--- src/rtl/mult_job_sequencer_if.sv ---
// Bus bundle between a job source/sink, the job sequencer and the shift-and-add multiplier.
// The slave modport is the sequencer's view; master is the surrounding environment's view.
interface mult_job_sequencer_if #(
    parameter int unsigned WIDTH = 8
);
    logic                   in_valid;
    logic                   in_ready;
    logic [WIDTH-1:0]       in_multiplicand;
    logic [WIDTH-1:0]       in_multiplier;
    logic                   out_valid;
    logic                   out_ready;
    logic [2*WIDTH-1:0]     out_product;
    logic                   out_error;
    logic                   mul_reset_n;
    logic                   mul_start;
    logic                   mul_ready;
    logic [WIDTH-1:0]       mul_multiplicand;
    logic [WIDTH-1:0]       mul_multiplier;
    logic [2*WIDTH-1:0]     mul_product;

    modport slave (
        input  in_valid, in_multiplicand, in_multiplier, out_ready, mul_ready, mul_product,
        output in_ready, out_valid, out_product, out_error,
               mul_reset_n, mul_start, mul_multiplicand, mul_multiplier
    );

    modport master (
        output in_valid, in_multiplicand, in_multiplier, out_ready, mul_ready, mul_product,
        input  in_ready, out_valid, out_product, out_error,
               mul_reset_n, mul_start, mul_multiplicand, mul_multiplier
    );
endinterface

--- src/rtl/mult_job_sequencer.sv ---
// Job front-end for the shift-and-add multiplier: accepts operand pairs, re-arms and starts the
// multiplier per job, captures the product (or a watchdog error) and hands it out over valid/ready.
module mult_job_sequencer #(
    parameter int unsigned WIDTH   = 8,
    parameter int unsigned TIMEOUT = 2 * WIDTH + 4
) (
    input  logic                    clock,
    input  logic                    reset,
    mult_job_sequencer_if.slave     bus
);
    localparam int unsigned PW  = 2 * WIDTH;
    localparam int unsigned WDW = $clog2(TIMEOUT + 1);

    typedef enum logic [1:0] {
        S_IDLE   = 2'd0,
        S_ARM    = 2'd1,
        S_WAIT   = 2'd2,
        S_OUTPUT = 2'd3
    } state_e;

    state_e             state_q, state_d;
    logic [WIDTH-1:0]   mcand_q, mcand_d;
    logic [WIDTH-1:0]   mplier_q, mplier_d;
    logic [WDW-1:0]     wd_q, wd_d;
    logic [PW-1:0]      prod_q, prod_d;
    logic               err_q, err_d;
    logic               in_ready_q, in_ready_d;
    logic               out_valid_q, out_valid_d;
    logic               mul_reset_n_q, mul_reset_n_d;
    logic               mul_start_q, mul_start_d;

    // Next state, datapath updates and outputs decoded from the next state so they land registered.
    always_comb begin
        state_d  = state_q;
        mcand_d  = mcand_q;
        mplier_d = mplier_q;
        wd_d     = wd_q;
        prod_d   = prod_q;
        err_d    = err_q;
        unique case (state_q)
            S_IDLE: begin
                if (bus.in_valid) begin
                    mcand_d  = bus.in_multiplicand;
                    mplier_d = bus.in_multiplier;
                    state_d  = S_ARM;
                end
            end
            S_ARM: begin
                wd_d    = '0;
                state_d = S_WAIT;
            end
            S_WAIT: begin
                // A ready on the last watchdog cycle still counts as a good result.
                if (bus.mul_ready) begin
                    prod_d  = bus.mul_product;
                    err_d   = 1'b0;
                    state_d = S_OUTPUT;
                end else if (wd_q == WDW'(TIMEOUT - 1)) begin
                    prod_d  = '0;
                    err_d   = 1'b1;
                    state_d = S_OUTPUT;
                end else begin
                    wd_d = wd_q + WDW'(1);
                end
            end
            S_OUTPUT: begin
                if (bus.out_ready) state_d = S_IDLE;
            end
            default: state_d = S_IDLE;
        endcase

        in_ready_d    = (state_d == S_IDLE);
        out_valid_d   = (state_d == S_OUTPUT);
        mul_reset_n_d = (state_d != S_IDLE);
        mul_start_d   = (state_d == S_ARM);
    end

    always_ff @(posedge clock) begin
        if (reset) begin
            state_q       <= S_IDLE;
            mcand_q       <= '0;
            mplier_q      <= '0;
            wd_q          <= '0;
            prod_q        <= '0;
            err_q         <= 1'b0;
            in_ready_q    <= 1'b1;
            out_valid_q   <= 1'b0;
            mul_reset_n_q <= 1'b0;
            mul_start_q   <= 1'b0;
        end else begin
            state_q       <= state_d;
            mcand_q       <= mcand_d;
            mplier_q      <= mplier_d;
            wd_q          <= wd_d;
            prod_q        <= prod_d;
            err_q         <= err_d;
            in_ready_q    <= in_ready_d;
            out_valid_q   <= out_valid_d;
            mul_reset_n_q <= mul_reset_n_d;
            mul_start_q   <= mul_start_d;
        end
    end

    assign bus.in_ready         = in_ready_q;
    assign bus.out_valid        = out_valid_q;
    assign bus.out_product      = prod_q;
    assign bus.out_error        = err_q;
    assign bus.mul_reset_n      = mul_reset_n_q;
    assign bus.mul_start        = mul_start_q;
    assign bus.mul_multiplicand = mcand_q;
    assign bus.mul_multiplier   = mplier_q;
endmodule
--- src/flat_wrapper.sv ---
// flat-port wrapper written by rule: the top's interface ports become plain ports
module mult_job_sequencer_flat 
#(
    parameter int unsigned WIDTH   = 8,
    parameter int unsigned TIMEOUT = 2 * WIDTH + 4
)
  (clock, reset, bus_in_valid, bus_in_multiplicand, bus_in_multiplier, bus_out_ready, bus_mul_ready, bus_mul_product, bus_in_ready, bus_out_valid, bus_out_product, bus_out_error, bus_mul_reset_n, bus_mul_start, bus_mul_multiplicand, bus_mul_multiplier);
  mult_job_sequencer_if #(.WIDTH(WIDTH)) bus_i ();
  input  logic clock;
  input  logic reset;
  input wire logic [$bits(bus_i.in_valid)-1:0] bus_in_valid;
  input wire logic [$bits(bus_i.in_multiplicand)-1:0] bus_in_multiplicand;
  input wire logic [$bits(bus_i.in_multiplier)-1:0] bus_in_multiplier;
  input wire logic [$bits(bus_i.out_ready)-1:0] bus_out_ready;
  input wire logic [$bits(bus_i.mul_ready)-1:0] bus_mul_ready;
  input wire logic [$bits(bus_i.mul_product)-1:0] bus_mul_product;
  output wire logic [$bits(bus_i.in_ready)-1:0] bus_in_ready;
  output wire logic [$bits(bus_i.out_valid)-1:0] bus_out_valid;
  output wire logic [$bits(bus_i.out_product)-1:0] bus_out_product;
  output wire logic [$bits(bus_i.out_error)-1:0] bus_out_error;
  output wire logic [$bits(bus_i.mul_reset_n)-1:0] bus_mul_reset_n;
  output wire logic [$bits(bus_i.mul_start)-1:0] bus_mul_start;
  output wire logic [$bits(bus_i.mul_multiplicand)-1:0] bus_mul_multiplicand;
  output wire logic [$bits(bus_i.mul_multiplier)-1:0] bus_mul_multiplier;
  assign bus_i.in_valid = bus_in_valid;
  assign bus_i.in_multiplicand = bus_in_multiplicand;
  assign bus_i.in_multiplier = bus_in_multiplier;
  assign bus_i.out_ready = bus_out_ready;
  assign bus_i.mul_ready = bus_mul_ready;
  assign bus_i.mul_product = bus_mul_product;
  assign bus_in_ready = bus_i.in_ready;
  assign bus_out_valid = bus_i.out_valid;
  assign bus_out_product = bus_i.out_product;
  assign bus_out_error = bus_i.out_error;
  assign bus_mul_reset_n = bus_i.mul_reset_n;
  assign bus_mul_start = bus_i.mul_start;
  assign bus_mul_multiplicand = bus_i.mul_multiplicand;
  assign bus_mul_multiplier = bus_i.mul_multiplier;
  mult_job_sequencer #(.WIDTH(WIDTH), .TIMEOUT(TIMEOUT)) u_core (.clock(clock), .reset(reset), .bus(bus_i));
endmodule
--- config.mk ---
export PLATFORM = ihp-sg13g2
export DESIGN_NAME = mult_job_sequencer_flat
export DESIGN_NICKNAME = d
export VERILOG_FILES = /design/src/rtl/mult_job_sequencer_if.sv /design/src/rtl/mult_job_sequencer.sv /design/src/flat_wrapper.sv
export SDC_FILE = /design/constraint.sdc
export NUM_CORES = 1
export LEC_CHECK = 0
export ABC_AREA = 1
export BUFFER_PORTS_ARGS = -buffer_cell sg13g2_buf_2
export CAP_MARGIN = 40
export CORE_MARGIN = 35
export CORE_UTILIZATION = 54
export DETAILED_ROUTE_END_ITERATION = 7
export PLACE_DENSITY = 0.95
export SETUP_SLACK_MARGIN = 0.4
export SYNTH_ARGS = -nofsm -noshare
export SYNTH_HDL_FRONTEND = slang
export SYNTH_SLANG_ARGS = --single-unit
export TNS_END_PERCENT = 1
--- constraint.sdc ---
create_clock -name clock -period 2.3 [get_ports clock]
set_clock_uncertainty 0.2 [all_clocks]
set_input_delay 0.345 -clock clock [delete_from_list [all_inputs] [get_ports clock]]
set_output_delay 0.345 -clock clock [all_outputs]
set_load 0.1 [all_outputs]
Word-level counts from Yosys, hierarchy flattened
Cells that the tools add are included.
Word-level totals
  flip-flop bits (word level): 44
  input port bits: 37
  word-level logic and storage cells: 39
  output and inout bits: 37
Operators by class
  equality and inequality tests: 8
  multiplexer cells: 12
  reduce and logical (&&, ||, !) cells: 8
  add/sub/neg operators: 1
Operators by type and width (number)
  16-bit two-way mux: 2
  5-bit two-way mux: 2
  5-bit one-hot mux with 2 select lines: 1
  2-bit two-way mux: 4
  2-bit one-hot mux with 4 select lines: 1
  2-bit equality test (second input constant): 3
  2-bit nonzero test: 3
  5-bit by 1-bit adder with 5-bit output (second input constant): 1
  5-bit equality test (second input constant): 1
  2-bit by 1-bit equality test with 1-bit output (second input constant): 2
  2-bit zero test: 2
  2-bit inequality test (second input constant): 2
  2-bit AND reduction: 2
  3-bit AND reduction: 1
  1-bit two-way mux: 2

Logic depth before layout (Yosys ltp)
  depth in word-level cells: 5
  mapped depth: 9

Worst setup path before layout
OpenSTA, ideal clock, no wires.
  path type: input to register
  start: input port bus_in_valid
  end: register u_core.mcand_q[5] (netlist: u_core.bus.mul_multiplicand[5])
  path slack: 1.169 ns
  arrival time: 0.805 ns
  cell stages on the path: 5
  library setup time: 0.126 ns
  data required time: 1.974 ns
  cell sequence: nand3_1 buf_1 buf_1 o21ai_1 a21oi_1
Between the ends
  cells in the longest elaborated chain, start to end: 1
RTL lines
  start, declared: RTL line flat_wrapper.sv:11  | input wire logic [$bits(bus_i.in_valid)-1:0] bus_in_valid;
  2-bit AND reduction (no line)
  end signal, assigned: RTL line mult_job_sequencer.sv:92  | mcand_q <= mcand_d;
  end, declared: RTL line mult_job_sequencer.sv:22  | logic [WIDTH-1:0] mcand_q, mcand_d;
Every way passes these cells.
A chain may end at the register's enable or synchronous reset.

Final worst setup path
  start: register u_core.state_q[0]
  end: register u_core.mcand_q[7] (netlist: u_core.bus.mul_multiplicand[7])
Between the ends
  cells in the longest elaborated chain, start to end: 2
RTL lines
  start, declared: RTL line mult_job_sequencer.sv:21  | state_e state_q, state_d;
  start signal, assigned: RTL line mult_job_sequencer.sv:91  | state_q <= state_d;
  2-bit zero test: RTL line mult_job_sequencer.sv:40  | unique case (state_q)
  2-bit AND reduction (no line)
Every way passes these cells.

==> results.md <==
* Status: completed
* Share of cells above drive strength 1 at 26.3%
* CTS Root Cell: buf_4
* Pin count of the biggest net entering global routing at 9
* Worst Path Required at 2190 ps
* DR vias/cell at 4.97
* Number of global-route vias before repair at 1704
* Cell Area, Synth at 0.00351 mm2
* Max-cap check violation count at 0
* Share of the synthesized area in the top cell type at 61.4%
* Ports at 74
* GRT Total Usage at 5.12%
* Crit-path leading delay family: buffers and inverters
* Antenna cells at 0
* Kind of critical path: reg -> reg
* Clock share of power at 16.2%
* DR vias at 1659
* Internal power at 1.37 mW
* Syn Area/Cell at 17.4 um2
* #FFs+latches synth at 44
* Synth unique cells at 22
* Critical Path AT at 1260 ps
* Largest family of logic cells by synthesized area: compound AO/OA/AOI/OAI gates
* Fmax at 729 MHz
* Pin slew with the least headroom to its limit at 240 ps
* Final period utilization at 59.6%
* Critical Path End Type: flop
* Post-CTS Setup Inserts at 0
* Worst vdd ir at 5.52 mV
* Most frequent cell after synthesis: dfrbpq_1
* Ys Warns at 1
* Worst-Skew Late Latency at 220 ps
* Initial antenna violation count at 0
* RSZ-0062 raised after global routing: no
* Minimum clock period at 1370 ps
* Critical path buffers and inverters at 4
* Fin. Hold Viols at 0
* Synth top cells by count: 44 x dfrbpq_1, 26 x inv_1, 24 x nor2_1, 22 x a21oi_1
* Power density cells at 415 mW/mm2
* Resized cells post-CTS at 0
* Post-route ant nets at 0
* Routability cong. at 0.513
* Main synth FF type: dfrbpq_1
* Max clock buf depth at 2
* CP max-delay cell: dfrbpq_1
* H-tree Lvls at 3
* Compound-cell area share of the yosys netlist at 14.8%
* Sequential area share after synthesis at 61.4%
* Initial drt markers at 134
* PortBufs at 73
* First-pass GRT wire length at 12300 um
* Cells after synthesis at 202
* Switching share of total power at 28.1%
* Pins Over Slew Limit at 0
* Initial Utilization at 58.0%
* Simple-gate share of the synthesized area at 14.4%
* Row count at 20
* Drt first pass iters at 4
* Worst-path fanout max at 8
* Chip width at 151 um
* Die footprint at 0.0227 mm2
* Synth-to-layout area growth at 30.8%
* Hold_buf cts at 0
* Seq pwr share at 60.4%
* Clock Sinks at 44
* Logic pwr share at 23.4%
* NetSw at 0.536 mW
* Chip Height at 151 um
* Cell taking the most area after synthesis: dfrbpq_1
* Finished Cell Area at 0.00460 mm2
* Leakage at 118 nW
* Total Neg Setup Slack at 0 ps
* Routed length per instance at 25.6 um
* Mux share of post-synthesis cell area at 0%
* HPWL after DPL at 7170 um
* Fillers at 267
* Max-fanout violation count at 0
* # Taps at 0
* Top post-synthesis cells by area: dfrbpq_1 61%, a21oi_1 5.7%, nor2_1 5.0%
* Nets at 369
* CTS tree: built
* CTS buffer count at 9
* Placement Cell Area at 0.00444 mm2
* Finish-stage setup viols at 0
* Most common cell on crit path: buf_1
* CP startpoint kind: flop
* CORE AREA at 0.00606 mm2
* GRT Residual Overflow at 0
* XOR/XNOR Fraction of Synth Area at 0.413%
* CP max stage delay at 230 ps
* Drt total wl at 8530 um
* DRC errors left at 0
* Reg clk slew, reported paths at 40 ps
* Critical Path, Cell by Cell: inv_1 > nand3_1 > buf_1 > buf_1 > buf_1 > o21ai_1 > a21oi_1
* Slew HR at 90.4%
* Min-Delay Path Class: in -> reg
==> worst paths after layout <==
path | from | end | slack [ps] | depth (start not counted)
worst max-delay path | u_core.state_q[0] | u_core.bus.mul_multiplicand[7] | 930 | 7
worst min-delay path | reset | u_core.bus.mul_start | 70 | 2
worst max register to register | u_core.state_q[0] | u_core.bus.mul_multiplicand[7] | 930 | 7
worst min register to register | u_core.bus.mul_multiplier[3] | u_core.bus.mul_multiplier[3] | 90 | 2
==> power groups by stage <==
stage                     Combinational [mW]  Sequential [mW]  Clock, mW
final                                  0.446             1.15      0.310
after detailed placement               0.447             1.17          0
after global placement                 0.439             1.16          0
after global routing                   0.473             1.16      0.344
after CTS                              0.448             1.15      0.319
after floorplan                        0.120             1.39          0
==> layout by cell type (no fill, tap or decap), drive strengths merged, types with 6 or more instances in the layout <==
cell | Yosys | final
dfrbpq | 44 | 44
a22oi | 16 | 16
buf | 11 | 97
nand3 | 9 | 9
tiehi | 1 | 44
a21oi | 22 | 22
nor2b | 6 | 6
nor3 | 6 | 6
inv | 28 | 32
nand2 | 14 | 14
o21ai | 16 | 16
nor2 | 26 | 26
==> stage by stage <==
stage	worst slack (ps)	hold WS, ps	std cells	util (%)	power, mW
finish	929	74.7	334	75.8	1.91
global route	828	62.8	334	75.8	1.97
CTS	930	66.6	334	75.8	1.92
detailed placement	796	79.0	321	73.3	1.61
global placement	871	76.2	321	73.3	1.60
floorplan	1170	97.9	245	-	1.51
==> metal layers <==
layer,track usage (%),up-vias,wire (um)
Metal5,0,-,0
Metal2,15.4,720,5730
Metal1,-,918,-
Metal4,0,0,98
Metal3,6.12,21,2710
==> flip-flops by register name (all words and copies together) (netlist names), 2 cells and up <==
| signal | cells |
|---|---|
| u_core.bus.mul_multiplier | 8 |
| u_core.bus.out_product | 16 |
| u_core.wd_q | 5 |
| u_core.state_q | 2 |
| u_core.bus.mul_multiplicand | 8 |
==> kinds of logic after synthesis <==
logic type / Yosys count
and+or+nand+nor: 62
AOI/OAI and AO/OA: 54
DFF: 44
buffers and inverters: 40
xor gates and xnor gates: 1
other: 1
==> layout make-up <==
type,count,area (um2),share of cell area [%]
inverter,28,160,3.47
multi-input combinational,117,1040,22.6
timing repair buffer,88,771,16.8
clock buffer,9,131,2.84
tie,44,319,6.95
sequential,44,2160,46.9
clock inverter,4,21.8,0.474
Note: power is estimated with default switching activity, not from simulation.
